[config.mk]
export PLATFORM = asap7
export DESIGN_NAME = instr_fetch_unit
export DESIGN_NICKNAME = d
export VERILOG_FILES = /design/src/rtl/instr_fetch_unit_pkg.sv /design/src/rtl/instr_fetch_unit_pc_reg.sv /design/src/rtl/instr_fetch_unit.sv
export SDC_FILE = /design/constraint.sdc
export NUM_CORES = 1
export LEC_CHECK = 0
export ABC_CLOCK_PERIOD_IN_PS = 1310
export BUFFER_PORTS_ARGS = -buffer_cell BUFx2_ASAP7_75t_R
export CAP_MARGIN = 40
export CORE_ASPECT_RATIO = 2
export CORE_MARGIN = 1
export CORE_UTILIZATION = 35
export CORNER = WC
export CTS_BUF_LIST = BUFx8_ASAP7_75t_R
export CTS_CLUSTER_DIAMETER = 25
export DETAILED_ROUTE_END_ITERATION = 8
export SYNTH_ARGS = -nofsm -noshare
export SYNTH_HDL_FRONTEND = slang
export SYNTH_SLANG_ARGS = --single-unit
[constraint.sdc]
# times in ps, capacitances in fF
create_clock -name CLK -period 1310 [get_ports CLK]
set_input_delay 262 -clock CLK [delete_from_list [all_inputs] [get_ports CLK]]
set_output_delay 262 -clock CLK [all_outputs]
set_load 0.5 [all_outputs]
[src/rtl/instr_fetch_unit_pkg.sv]
// Shared CPU definitions: instruction field positions, PC step and fetch FSM states.
package cpu_defs;

  localparam int OP_MSB   = 15;
  localparam int OP_LSB   = 11;
  localparam int FLAG_BIT = 10;
  localparam int IMM_MSB  = 9;
  localparam int IMM_LSB  = 0;
  localparam int PC_STEP  = 2;

  typedef enum logic [1:0] {
    IF_FETCH = 2'd0,
    IF_HOLD  = 2'd1,
    IF_DRAIN = 2'd2
  } if_state_e;

endpackage

[src/rtl/instr_fetch_unit_pc_reg.sv]
// Program counter: async reset to RESET_PC, halfword-aligned load, +PC_STEP increment with wrap.
module pc_reg
  import cpu_defs::*;
#(
  parameter int                ADDR_W   = 16,
  parameter logic [ADDR_W-1:0] RESET_PC = '0
) (
  input  logic              clk_i,
  input  logic              rst_i,
  input  logic              load_i,
  input  logic [ADDR_W-1:0] load_addr_i,
  input  logic              inc_i,
  output logic [ADDR_W-1:0] pc_o
);

  logic [ADDR_W-1:0] pc_q;
  logic [ADDR_W-1:0] pc_d;

  // Load wins over increment; targets are forced even because instructions are halfword aligned.
  always_comb begin
    pc_d = pc_q;
    if (load_i) begin
      pc_d = load_addr_i & ~ADDR_W'(1);
    end else if (inc_i) begin
      pc_d = pc_q + ADDR_W'(PC_STEP);
    end
  end

  always_ff @(posedge clk_i or posedge rst_i) begin
    if (rst_i) begin
      pc_q <= RESET_PC;
    end else begin
      pc_q <= pc_d;
    end
  end

  assign pc_o = pc_q;

endmodule

[src/rtl/instr_fetch_unit.sv]
// Instruction fetch: one outstanding memory request, single instruction register,
// valid/ready hand-off to decode and PC redirect handling (including draining a stale response).
module instr_fetch_unit
  import cpu_defs::*;
#(
  parameter int                ADDR_W   = 16,
  parameter int                INSTR_W  = 16,
  parameter logic [ADDR_W-1:0] RESET_PC = 16'h0000
) (
  input  logic               CLK,
  input  logic               Reset,
  output logic               mem_req,
  output logic [ADDR_W-1:0]  mem_addr,
  input  logic               mem_ack,
  input  logic [INSTR_W-1:0] mem_rdata,
  output logic [4:0]         OPCODE,
  output logic               flagbit,
  output logic [9:0]         IMM,
  output logic [ADDR_W-1:0]  instr_pc,
  output logic               instr_valid,
  input  logic               instr_ready,
  input  logic               redirect,
  input  logic [ADDR_W-1:0]  redirect_addr
);

  if_state_e          state_q, state_d;
  logic               req_q, req_d;
  logic               valid_q, valid_d;
  logic [INSTR_W-1:0] instr_q, instr_d;
  logic [ADDR_W-1:0]  ipc_q, ipc_d;
  logic [ADDR_W-1:0]  tgt_q, tgt_d;
  logic               pcLoad;
  logic               pcInc;
  logic [ADDR_W-1:0]  pcLoadAddr;
  logic [ADDR_W-1:0]  pc;

  pc_reg #(
    .ADDR_W  (ADDR_W),
    .RESET_PC(RESET_PC)
  ) u_pc_reg (
    .clk_i      (CLK),
    .rst_i      (Reset),
    .load_i     (pcLoad),
    .load_addr_i(pcLoadAddr),
    .inc_i      (pcInc),
    .pc_o       (pc)
  );

  // The PC only moves once the outstanding request is resolved, so it doubles as the fetch address.
  always_comb begin
    state_d    = state_q;
    req_d      = req_q;
    valid_d    = valid_q;
    instr_d    = instr_q;
    ipc_d      = ipc_q;
    tgt_d      = tgt_q;
    pcLoad     = 1'b0;
    pcInc      = 1'b0;
    pcLoadAddr = redirect_addr;
    unique case (state_q)
      IF_FETCH: begin
        if (!req_q) begin
          req_d  = 1'b1;
          pcLoad = redirect;
        end else if (mem_ack) begin
          if (redirect) begin
            pcLoad = 1'b1;
          end else begin
            instr_d = mem_rdata;
            ipc_d   = pc;
            pcInc   = 1'b1;
            valid_d = 1'b1;
            req_d   = 1'b0;
            state_d = IF_HOLD;
          end
        end else if (redirect) begin
          tgt_d   = redirect_addr;
          state_d = IF_DRAIN;
        end
      end
      IF_HOLD: begin
        if (redirect || instr_ready) begin
          valid_d = 1'b0;
          req_d   = 1'b1;
          pcLoad  = redirect;
          state_d = IF_FETCH;
        end
      end
      IF_DRAIN: begin
        if (redirect) begin
          tgt_d = redirect_addr;
        end
        // A redirect arriving together with the ack is the newest target.
        if (mem_ack) begin
          pcLoad     = 1'b1;
          pcLoadAddr = redirect ? redirect_addr : tgt_q;
          req_d      = 1'b1;
          state_d    = IF_FETCH;
        end
      end
      default: begin
        state_d = IF_FETCH;
        req_d   = 1'b0;
        valid_d = 1'b0;
      end
    endcase
  end

  always_ff @(posedge CLK or posedge Reset) begin
    if (Reset) begin
      state_q <= IF_FETCH;
      req_q   <= 1'b0;
      valid_q <= 1'b0;
      instr_q <= '0;
      ipc_q   <= '0;
      tgt_q   <= '0;
    end else begin
      state_q <= state_d;
      req_q   <= req_d;
      valid_q <= valid_d;
      instr_q <= instr_d;
      ipc_q   <= ipc_d;
      tgt_q   <= tgt_d;
    end
  end

  assign mem_req     = req_q;
  assign mem_addr    = pc;
  assign instr_valid = valid_q;
  assign instr_pc    = ipc_q;
  assign OPCODE      = instr_q[OP_MSB:OP_LSB];
  assign flagbit     = instr_q[FLAG_BIT];
  assign IMM         = instr_q[IMM_MSB:IMM_LSB];

endmodule

# Word level (Yosys, flattened, before mapping)
# Cells that the tools add are included.
# totals
reg_bits,68
inputBits,37
out_inout_bits,50
elab_cells,64
# classes
n_addsub,1
n_eq_ne,10
n_mux,35
bitwise_logic,2
reduce_logical,9
# ops
cell,n
2-to-1 mux 16 bit,7
one-hot mux 16 bit (2 select lines),1
2-to-1 mux 1 bit,17
"adder 16 x 2 -> 16 bit, second input constant",1
2-to-1 mux 2 bit,6
"!= test 2 bit, second input constant",6
AND reduction 5 bit,2
one-hot mux 1 bit (3 select lines),3
"!= test 3 bit, second input constant",2
one-hot mux 2 bit (3 select lines),1
AND reduction 4 bit,1
nonzero test 2 bit,2
AND reduction 3 bit,1
"== test 2 x 1 -> 1 bit, second input constant",1
"== test 2 bit, second input constant",1
logical NOT 2 bit,1
NOT 1 bit,2
AND reduction 2 bit,1
logical OR 1 bit,1

# Logic depth before layout (Yosys ltp)
# Gate-level depths: netlist of run 1.
# logic_depth
word_depth,6
depth_mapped,8
mapped_depth_nobuf,5

# Cells and area by module
# A second synthesis of run 1 with hierarchy kept.
# hier_totals
hier_cells,385
area_unflattened_um2,54.515
# by_module_without_submodules
module,instances,cells_each,area_per_inst_um2
instr_fetch_unit,1,283,40.547
pc_reg,1,102,13.968

# Least setup slack after synthesis of run 1
# No wires, ideal clock.
# synth_timing
kind,input port to flip-flop
start,in redirect
end,reg ipc_q[10] (netlist: instr_pc[10])
setup_ps,34.1
arrival_time_ps,562.5
required_ps,1275.9
path_slack_ps,713.4
path_stages,6
n_path_buf,3
path_cell_list,BUFx2 > INVx2 > AND5x2 > BUFx2 > BUFx2 > OA21x2
# synth_between
elab_chain_len,2
# synth_rtl
element,line,text
"start, declared",instr_fetch_unit.sv:22,"input logic redirect,"
NOT 1 bit (no source line),-,
AND reduction 4 bit (no source line),-,
"end signal, assigned",instr_fetch_unit.sv:122,ipc_q <= ipc_d;
"end, declared",instr_fetch_unit.sv:30,"logic [ADDR_W-1:0] ipc_q, ipc_d;"
# No other way between the ends.
# A chain may end at the register's enable or synchronous reset.

# Worst setup path after layout of run 1
# layout_timing
start,in redirect
end,reg u_pc_reg.pc_q[2] (netlist: u_pc_reg.pc_o[2])
# layout_between
elab_chain_len,5
elab_cells_between_ends,15
cone_classes,mux (13); reduce/logical (2)
# layout_rtl
element,line,text
2-to-1 mux 1 bit,instr_fetch_unit.sv:66,if (redirect) begin
2-to-1 mux 1 bit,instr_fetch_unit.sv:65,end else if (mem_ack) begin
2-to-1 mux 1 bit,instr_fetch_unit.sv:62,if (!req_q) begin
one-hot mux 1 bit (3 select lines) or 2-to-1 mux 1 bit (tied branches),instr_fetch_unit.sv:60,unique case (state_q)
2-to-1 mux 16 bit or nonzero test 2 bit (tied branches),-,
"end signal, assigned",instr_fetch_unit_pc_reg.sv:33,pc_q <= pc_d;
"end, declared",instr_fetch_unit_pc_reg.sv:16,logic [ADDR_W-1:0] pc_q;
# Parallel ways exist; a longest one is shown, timed or not.

==> impl_results.md, run 1 <==
- Syn_area_per_cell: roughly 0.14 um2
- Crit path DAT: 770 ps
- Clock Latency Late Sink: 75 ps
- Antenna-violating nets left: 0
- Clock buffer depth: 2
- Root buffer cell: BUFx8
- Max cap viols: 0
- Largest net degree at the start of global routing: 40
- Post-CTS Hold Buffers: 0
- Area Overhead vs Synth: 24.6%
- Max H-tree Level: 3
- First-pass GRT wire length: 1.74 mm
- # DRC: 0
- Synthesized area: roughly 52 um2
- Count leader, synth: DFFASRHQNx1
- Final #Nets: 543
- Die H: 19.3 um
- Main area contributors after synthesis: DFFASRHQNx1 47%, OA21x2 7.2%, NAND2x1 6.5%
- Ys Warns: 1
- Worst Hold Class: reg2reg
- VDD IR max: just under 1 mV
- Cell count after synthesis: between 300 and 400
- Final hold violations: 0
- Endpoints failing setup: 0
- Hpwl dp: 817 um
- Hold Worst Slack: about 84 ps
- Setup total negative slack: 0 ps
- Die ar.: between 200 and 250 um2
- Core area: roughly 150 um2
- Effective utilization at floorplan: 0.357
- Utilization after layout: 0.445
- Most common flop cell mapped by yosys: DFFASRHQNx1
- Sink Count: 65
- Gr usage total: 0.0678
- Share of layout cells above drive strength 1: 0.364
- Outcome: complete, no violations
- Die X-Extent: about 11 um
- #FFs+latches synth: 65
- Top cells by count, synth: 65 x DFFASRHQNx1, 59 x INVx1, 39 x NAND2x1
- 1st-iter DRT viols: 93
- CP endpoint kind: flip-flop
- DRT Pass-1 Iters: 3
- Static leakage: roughly 560 nW
- Number of post-CTS setup repair buffers: 0
- Final Wtd Congestion: 0.505
- Final max-slew violation count: 0
- Vias after detailed routing: 3646
- Placed insts: approximately 620
- Critical Path RT: roughly 1400 ps
- RSZ-0062 raised after global routing: false
- Crit path max fanout: 39
- CTS Buf Count: 9
- CTS tree: done
- Distinct cells, synth: 37
- Sequential element share of the synthesized area: 0.472
- Std cell rows: 63
- Fin crit period: slightly above 700 ps
- Routed wire length: 1.09 mm
- # IOs: 87
- Overall power: 190 uW
- Diode count: 0
- WS Path Type: in2reg
- Grt ovf: 0
- Fin worst setup slack: between 600 and 700 ps
- Tcrit/Tclk final: 0.538
- PortBufs: 83
- Fin area: about 65 um2
- Cell taking the most area after synthesis: DFFASRHQNx1
- Max-slew headroom: 0.187
- Skew final: 4.25 ps
- CP Launch Type: input pin
- Yosys top cell area share: 0.472
- Via count of the first global-routing pass: around 3600
- Wire per inst: 1.70 um
- Post-cts sizing count: 0
- Pre-CTS setup slack: 531 ps
- PD cells: a little under 3000 nW/um2
- Clock Pin Slew Worst Setup and Hold Paths: about 22 ps
- Fmax: approximately 1400 MHz
- Worst slew pin tran: 260 ps
- Vias per cell: 5.72
- Final Non-Filler Cells: between 600 and 700
- Post-DP Area: around 63 um2
- Share of flip-flops with an asynchronous set or reset: 1.00
==> area by class of cell <==
cell class                 count  area, um2
fill                         803       81.1
sequential                    65       24.6
multi-input combinational    215       22.5
timing repair buffer          88       6.42
tap                          126       3.67
tie                           67       2.93
inverter                      60       2.67
clock buffer                  10       1.75
clock inverter                 6      0.408
==> logic make-up (layout without fill, tap and decap cells) <==
family,count (synthesis),count (layout),share of synthesized area
AND/OR/NAND/NOR,108,108,0.190
flip-flops,65,65,0.472
buffers and inverters,88,164,0.0942
AO/OA/AOI/OAI,106,106,0.238
XOR/XNOR,1,1,0.00308
other,2,67,0.00168
==> critical path, cell delays in order <==
cell and delay [ps]:
BUFx2 60, INVx2 58, AND5x2 102, BUFx2 140
NAND2x1 30, AO21x1 37, OA211x2 56
==> state kept, by name, indices dropped and copies added (netlist names) <==
register       cells
instr_q           16
instr_pc          15
tgt_q             15
u_pc_reg.pc_o     15
state_q            2
instr_valid        1
mem_req            1
==> per-layer routing <==
| metal | share of wire | vias to the layer above | GRT usage | wire length [um] |
|---|---|---|---|---|
| M7 | 0 | - | 0 | 0 |
| M6 | 0 | 0 | 0 | 0 |
| M5 | 0.055 | 0 | 0.0312 | 60 |
| M4 | 0.070 | 63 | 0.0231 | 76 |
| M3 | 0.54 | 182 | 0.148 | 582 |
| M2 | 0.34 | 1981 | 0.128 | 365 |
| M1 | - | 1420 | - | - |
==> where the power goes <==
part	internal, mW	total, mW	leakage (nW)	switching (mW)
sequential	0.0686	0.0827	160	0.0139
combinational	0.0377	0.0684	362	0.0303
clock	0.0214	0.0389	38.7	0.0175
total	0.128	0.190	561	0.0617
==> cells in the final DEF (no fill, tap or decap), drive strengths merged <==
| master | count |
|---|---|
| BUF | 98 |
| INV | 66 |
| DFFASRHQN | 65 |
| TIEHI | 65 |
| NAND2 | 39 |
| OA21 | 37 |
| AO21 | 24 |
| OR2 | 21 |
| NOR2 | 15 |
| OR3 | 15 |
| OAI21 | 10 |
| AOI22 | 8 |
| OA211 | 7 |
| OA22 | 7 |
| AND3 | 6 |
| OR4 | 6 |
| AOI221 | 5 |
| OAI22 | 2 |
| AO31 | 2 |
| TIELO | 2 |
| AND5 | 2 |
| AND4 | 2 |
| AO32 | 1 |
| OA31 | 1 |
| AOI21 | 1 |
| XNOR2 | 1 |
| OA33 | 1 |
| AND2 | 1 |
| NAND3 | 1 |
==> worst paths after layout <==
kind                        startpoint                to  slack (ps)  cells past startpoint
max reg2reg                    mem_req  u_pc_reg.pc_o[2]         747                      6
min reg2reg                instr_valid       instr_valid          84                      1
min                        instr_valid       instr_valid          84                      1
min in group asynchronous        Reset       instr_q[13]         216                      2
max                           redirect  u_pc_reg.pc_o[2]         606                      7
max in group asynchronous        Reset      instr_pc[12]         892                      3
(Power assumes the default switching activity.)
==> run 2, diff against run 1 <==
--- a/config.mk
+++ b/config.mk
@@ -5,7 +5,7 @@
 export SDC_FILE = /design/constraint.sdc
 export NUM_CORES = 1
 export LEC_CHECK = 0
-export ABC_CLOCK_PERIOD_IN_PS = 1310
+export ABC_CLOCK_PERIOD_IN_PS = 720
 export BUFFER_PORTS_ARGS = -buffer_cell BUFx2_ASAP7_75t_R
 export CAP_MARGIN = 40
 export CORE_ASPECT_RATIO = 2
==> constraint.sdc (replaced) <==
# times in ps, capacitances in fF
create_clock -name CLK -period 720 [get_ports CLK]
set_input_delay 144 -clock CLK [delete_from_list [all_inputs] [get_ports CLK]]
set_output_delay 144 -clock CLK [all_outputs]
set_load 0.5 [all_outputs]
==> impl_results.md, run 2 (synthesized netlist as in run 1, its figures left out) <==
- First-pass GRT wire length: 1.74 mm (-0.11%)
- Grt ovf: 0 (unchanged)
- Crit path DAT: 560 ps (-209 ps)
- Endpoints failing setup: 0 (unchanged)
- Pre-CTS setup slack: 166 ps (-365 ps)
- PortBufs: 83 (unchanged)
- Clock Latency Late Sink: 77 ps (+2 ps)
- RSZ-0062 raised after global routing: false
- Gr usage total: 0.0679 (about the same)
- Root buffer cell: BUFx8
- Wire per inst: 1.70 um (-0.34%)
- WS Path Type: reg2reg
- Diode count: 0 (unchanged)
- Outcome: complete, no violations
- DRT Pass-1 Iters: 4 (+1)
- Skew final: 5.14 ps (+0.885 ps)
- Post-cts sizing count: 0 (unchanged)
- Area Overhead vs Synth: 25.0%
- Critical Path RT: 759 ps (-616 ps)
- Die X-Extent: 10.6 um (unchanged)
- Fin worst setup slack: 199 ps (-407 ps)
- Fin crit period: about 520 ps
- Antenna-violating nets left: 0 (unchanged)
- # DRC: 0 (unchanged)
- CTS Buf Count: 9 (unchanged)
- Max cap viols: 0 (unchanged)
- # IOs: 87 (unchanged)
- Sink Count: 65 (unchanged)
- Post-CTS Hold Buffers: 0 (unchanged)
- VDD IR max: 1.50 mV (+55%)
- Hpwl dp: 821 um (+0.45%)
- Final max-slew violation count: 0 (unchanged)
- Final hold violations: 0 (unchanged)
- Core area: 146 um2 (unchanged)
- PD cells: 5350 nW/um2 (+83%)
- CP endpoint kind: flip-flop
- Max H-tree Level: 3 (unchanged)
- Final #Nets: 544 (+0.18%)
- # fillers: 797 (-0.75%)
- Worst Hold Class: reg2reg
- Die H: 19.3 um (unchanged)
- Leading cell types in the layout, fill and taps excluded: 88 x BUFx2, 65 x DFFASRHQNx1, 65 x TIEHIx1
- Worst slew pin tran: 248 ps (-12.6 ps)
- Routed wire length: 1.08 mm (-0.18%)
- Static leakage: 566 nW (+0.78%)
- Largest net degree at the start of global routing: 49 (+23%)
- Clock buffer depth: 2 (unchanged)
- Crit path max fanout: 14 (-64%)
- Effective utilization at floorplan: 0.357 (unchanged)
- Vias after detailed routing: 3675 (+0.80%)
- CTS tree: done
- Post-DP Area: 62.9 um2 (+0.14%)
- Setup total negative slack: 0 ps (unchanged)
- Std cell rows: 63 (unchanged)
- CP Launch Type: flip-flop
- Max reg flops: 16 (unchanged)
- Fmax: ~1900 MHz
- Fin area: 65.2 um2 (+0.31%)
- Tcrit/Tclk final: 0.724
- Clock Pin Slew Worst Setup and Hold Paths: 21 ps (about the same)
- Vias per cell: 5.76 (+0.64%)
- Most flop-heavy register: instr_q
- Die ar.: 205 um2 (unchanged)
- Commonest non-fill, non-tap cell in the layout: BUFx2
- Final Wtd Congestion: 0.513 (+1.5%)
- 1st-iter DRT viols: 93 (unchanged)
- Utilization after layout: 0.446 (+0.00140)
- Share of layout cells above drive strength 1: 0.367 (+0.00320)
- Max-slew headroom: 0.226 (+0.0393)
- Via count of the first global-routing pass: 3553 (-2.2%)
- Number of post-CTS setup repair buffers: 0 (unchanged)
-- run 2: cell types whose count changed in the layout (fill, tap and decap cells not counted), sizes merged --
cell  delta
INV      -1
BUF      +2
-- run 2: final cells by class --
type                    count  area [um2]  area share
inverters                  60        2.67      0.0409
clock buffers              11        1.92      0.0295
well taps                 126        3.67      0.0564
tie cells                  67        2.93      0.0449
flip-flops and latches     65        24.6       0.378
multi-input cells         215        22.5       0.345
repair buffers             89        6.50      0.0997
clock inverters             5       0.350     0.00537
-- run 2: report_power, final --
group	switching, mW	internal (mW)	total (mW)
Sequential	0.0258	0.125	0.151
Combinational	0.0551	0.0689	0.124
Clock	0.0313	0.0423	0.0737
Total	0.112	0.236	0.349
-- run 2: path summary, 6_finish.rpt --
kind / end / depth (start not counted) / startpoint / slack, ps
min in group asynchronous: instr_q[11] / 2 / Reset / 118
worst min register to register: instr_valid / 1 / instr_valid / 83
max in group asynchronous: mem_req / 3 / Reset / 424
worst max-delay path: u_pc_reg.pc_o[10] / 6 / state_q[0] / 199
worst min-delay path: instr_valid / 1 / instr_valid / 83
worst max register to register: u_pc_reg.pc_o[10] / 6 / state_q[0] / 199
-- run 2: routing by layer --
layer	wire length, um	vias up	track usage	share of wire
M4	70	64	0.0203	0.065
M7	0	-	0	0
M2	364	2041	0.127	0.34
M5	52	0	0.0342	0.048
M6	0	0	0	0
M3	596	148	0.149	0.55
M1	-	1422	-	-
-- run 2: through the flow --
step	total power, mW	hold slack, ps	instances
final	0.349	82.8	638
after global routing	0.364	87.8	638
after floorplan	0.239	79.7	435
after CTS	0.353	84.2	638
after global placement	0.276	83.0	622
after detailed placement	0.278	84.1	622
-- run 2: worst max-delay path: stages (launching register included) --
cell	delay, ps
DFFASRHQNx1	138
INVx1	56
OA31x2	52
NAND2x1	115
BUFx2	75
NAND2x1	19
AOI221x1	24
==> run 3, diff against run 2 <==
--- a/config.mk
+++ b/config.mk
@@ -5,7 +5,7 @@
 export SDC_FILE = /design/constraint.sdc
 export NUM_CORES = 1
 export LEC_CHECK = 0
-export ABC_CLOCK_PERIOD_IN_PS = 720
+export ABC_CLOCK_PERIOD_IN_PS = 546
 export BUFFER_PORTS_ARGS = -buffer_cell BUFx2_ASAP7_75t_R
 export CAP_MARGIN = 40
 export CORE_ASPECT_RATIO = 2
==> constraint.sdc (replaced) <==
# times in ps, capacitances in fF
create_clock -name CLK -period 546 [get_ports CLK]
set_input_delay 109.2 -clock CLK [delete_from_list [all_inputs] [get_ports CLK]]
set_output_delay 109.2 -clock CLK [all_outputs]
set_load 0.5 [all_outputs]
==> impl_results.md, run 3 (synthesized netlist as in run 1, its figures left out) <==
- DRT Pass-1 Iters: 3 (-1)
- Final #Nets: 550 (+1.1%)
- Number of post-CTS setup repair buffers: 0 (unchanged)
- Max cap viols: 0 (unchanged)
- Die ar.: 205 um2 (unchanged)
- Endpoints failing setup: 0 (unchanged)
- Sink Count: 65 (unchanged)
- Worst slew pin tran: 180 ps (-67.4 ps)
- Root buffer cell: BUFx8
- Final max-slew violation count: 0 (unchanged)
- WL M3: 605 um (+1.5%)
- Die H: 19.3 um (unchanged)
- Std cell rows: 63 (unchanged)
- Effective utilization at floorplan: 0.357 (unchanged)
- Share of layout cells above drive strength 1: 0.373 (+0.00540)
- Skew final: 4.10 ps (-1.04 ps)
- Fin crit period: 462 ps (-59.4 ps)
- Die X-Extent: 10.6 um (unchanged)
- Vias after detailed routing: 3682 (+0.19%)
- Antenna-violating nets left: 0 (unchanged)
- Vias per cell: 5.72 (-0.74%)
- CP Launch Type: flip-flop
- Outcome: complete, no violations
- Clock Latency Late Sink: 76 ps (about the same)
- PD cells: 7020 nW/um2 (+31%)
- Cell mode on critical path: OA211x2
- 1st-iter DRT viols: 95 (+2.2%)
- Critical Path RT: 587 ps (-172 ps)
- CP bufs+invs: 1 (-1)
- Max H-tree Level: 3 (unchanged)
- Post-CTS Hold Buffers: 0 (unchanged)
- Placed insts: 628 (+0.96%)
- Cell-by-cell trace of the critical path: INVx1 -> OA211x2 -> OA22x2 -> OA211x2 -> AOI221x1
- Diode count: 0 (unchanged)
- Worst path slowest cell: DFFASRHQNx1
- Tcrit/Tclk final: 0.846 (+0.122)
- Via count of the first global-routing pass: 3708 (+4.4%)
- Final Non-Filler Cells: 644 (+0.94%)
- Clock Pin Slew Worst Setup and Hold Paths: 23 ps (about the same)
- Crit-path max cell delay: 133 ps (-5 ps)
- CTS Buf Count: 9 (unchanged)
- Max-slew headroom: 0.437 (+0.211)
- Crit path max fanout: 15 (+1)
- Leading cell types in the layout, fill and taps excluded: 89 x BUFx2, 65 x DFFASRHQNx1, 65 x TIEHIx1
- Wire per inst: 1.71 um (+0.81%)
- # IOs: 87 (unchanged)
- First-pass GRT wire length: 1.76 mm (+1.1%)
- Routed wl M4: 70 um (unchanged)
- Post-cts sizing count: 0 (unchanged)
- Worst Hold Class: in2reg
- Setup total negative slack: 0 ps (unchanged)
- Grt ovf: 0 (unchanged)
- Clock buffer depth: 2 (unchanged)
- Commonest non-fill, non-tap cell in the layout: BUFx2
- Max reg flops: 16 (unchanged)
- Routed wire length: 1.10 mm (+1.8%)
- RSZ-0062 raised after global routing: false
- PortBufs: 83 (unchanged)
- Largest net degree at the start of global routing: 39 (-20%)
- Final Wtd Congestion: 0.518 (+0.92%)
- CP endpoint kind: flip-flop
- Final hold violations: 0 (unchanged)
- Delay-heaviest family, CP: compound AO/OA/AOI/OAI gates
- Crit path DAT: 503 ps (-58 ps)
- Hpwl dp: 840 um (+2.3%)
- Gr usage total: 0.0685 (+0.000583)
- Fmax: 2170 MHz (+13%)
- # DRC: 0 (unchanged)
- DRT M2 WL: 372 um (+2.2%)
- VDD IR max: 2.10 mV (+40%)
- Static leakage: 580 nW (+2.5%)
- WS Path Type: reg2reg
- Area Overhead vs Synth: 26.2%
- Core area: 146 um2 (unchanged)
- Most flop-heavy register: instr_q
- CTS tree: done
## run 3: cell count changes in the layout (fill, tap and decap cells not counted), sizes merged
cell,previous run,this run
BUF,100,106
## run 3: path summary, 6_finish.rpt
check | start | endpoint | slack [ps] | cells past startpoint
min in group asynchronous | Reset | instr_q[14] | 71 | 2
worst min register to register | instr_valid | instr_valid | 84 | 1
worst max register to register | state_q[1] | u_pc_reg.pc_o[6] | 84 | 5
worst min-delay path | redirect_addr[13] | tgt_q[13] | 65 | 2
worst max-delay path | state_q[1] | u_pc_reg.pc_o[6] | 84 | 5
max in group asynchronous | Reset | tgt_q[14] | 329 | 3
## run 3: through the flow
step	setup WS, ps	util	area, um2	hold WS, ps	total power [mW]
floorplan	98.1	-	55.0	79.7	0.315
finish	84.3	0.451	65.8	65.0	0.462
detailed placement	70.5	0.435	63.5	84.3	0.368
CTS	85.8	0.451	65.8	61.5	0.467
global route	68.3	0.451	65.8	59.5	0.483
global placement	73.2	0.435	63.5	82.7	0.365
## run 3: cell type report
| type | count | area (um2) |
|---|---|---|
| Clock buffer | 11 | 1.92 |
| Clock inverter | 5 | 0.365 |
| Fill cell | 810 | 80.2 |
| Inverter | 60 | 2.67 |
| Multi-Input combinational cell | 215 | 22.5 |
| Sequential cell | 65 | 24.6 |
| Tap cell | 126 | 3.67 |
| Tie cell | 67 | 2.93 |
| Timing Repair Buffer | 95 | 7.10 |
## run 3: layer usage
metal | part of all wire | global-route usage
M2 | 0.34 | 0.126
M3 | 0.55 | 0.152
M4 | 0.064 | 0.0229
M5 | 0.048 | 0.0320
M6 | 0 | 0
M7 | 0 | 0
## run 3: where the power goes
group          internal [mW]  switching, mW
logic                 0.0915         0.0748
registers              0.165         0.0322
clock network         0.0560         0.0422
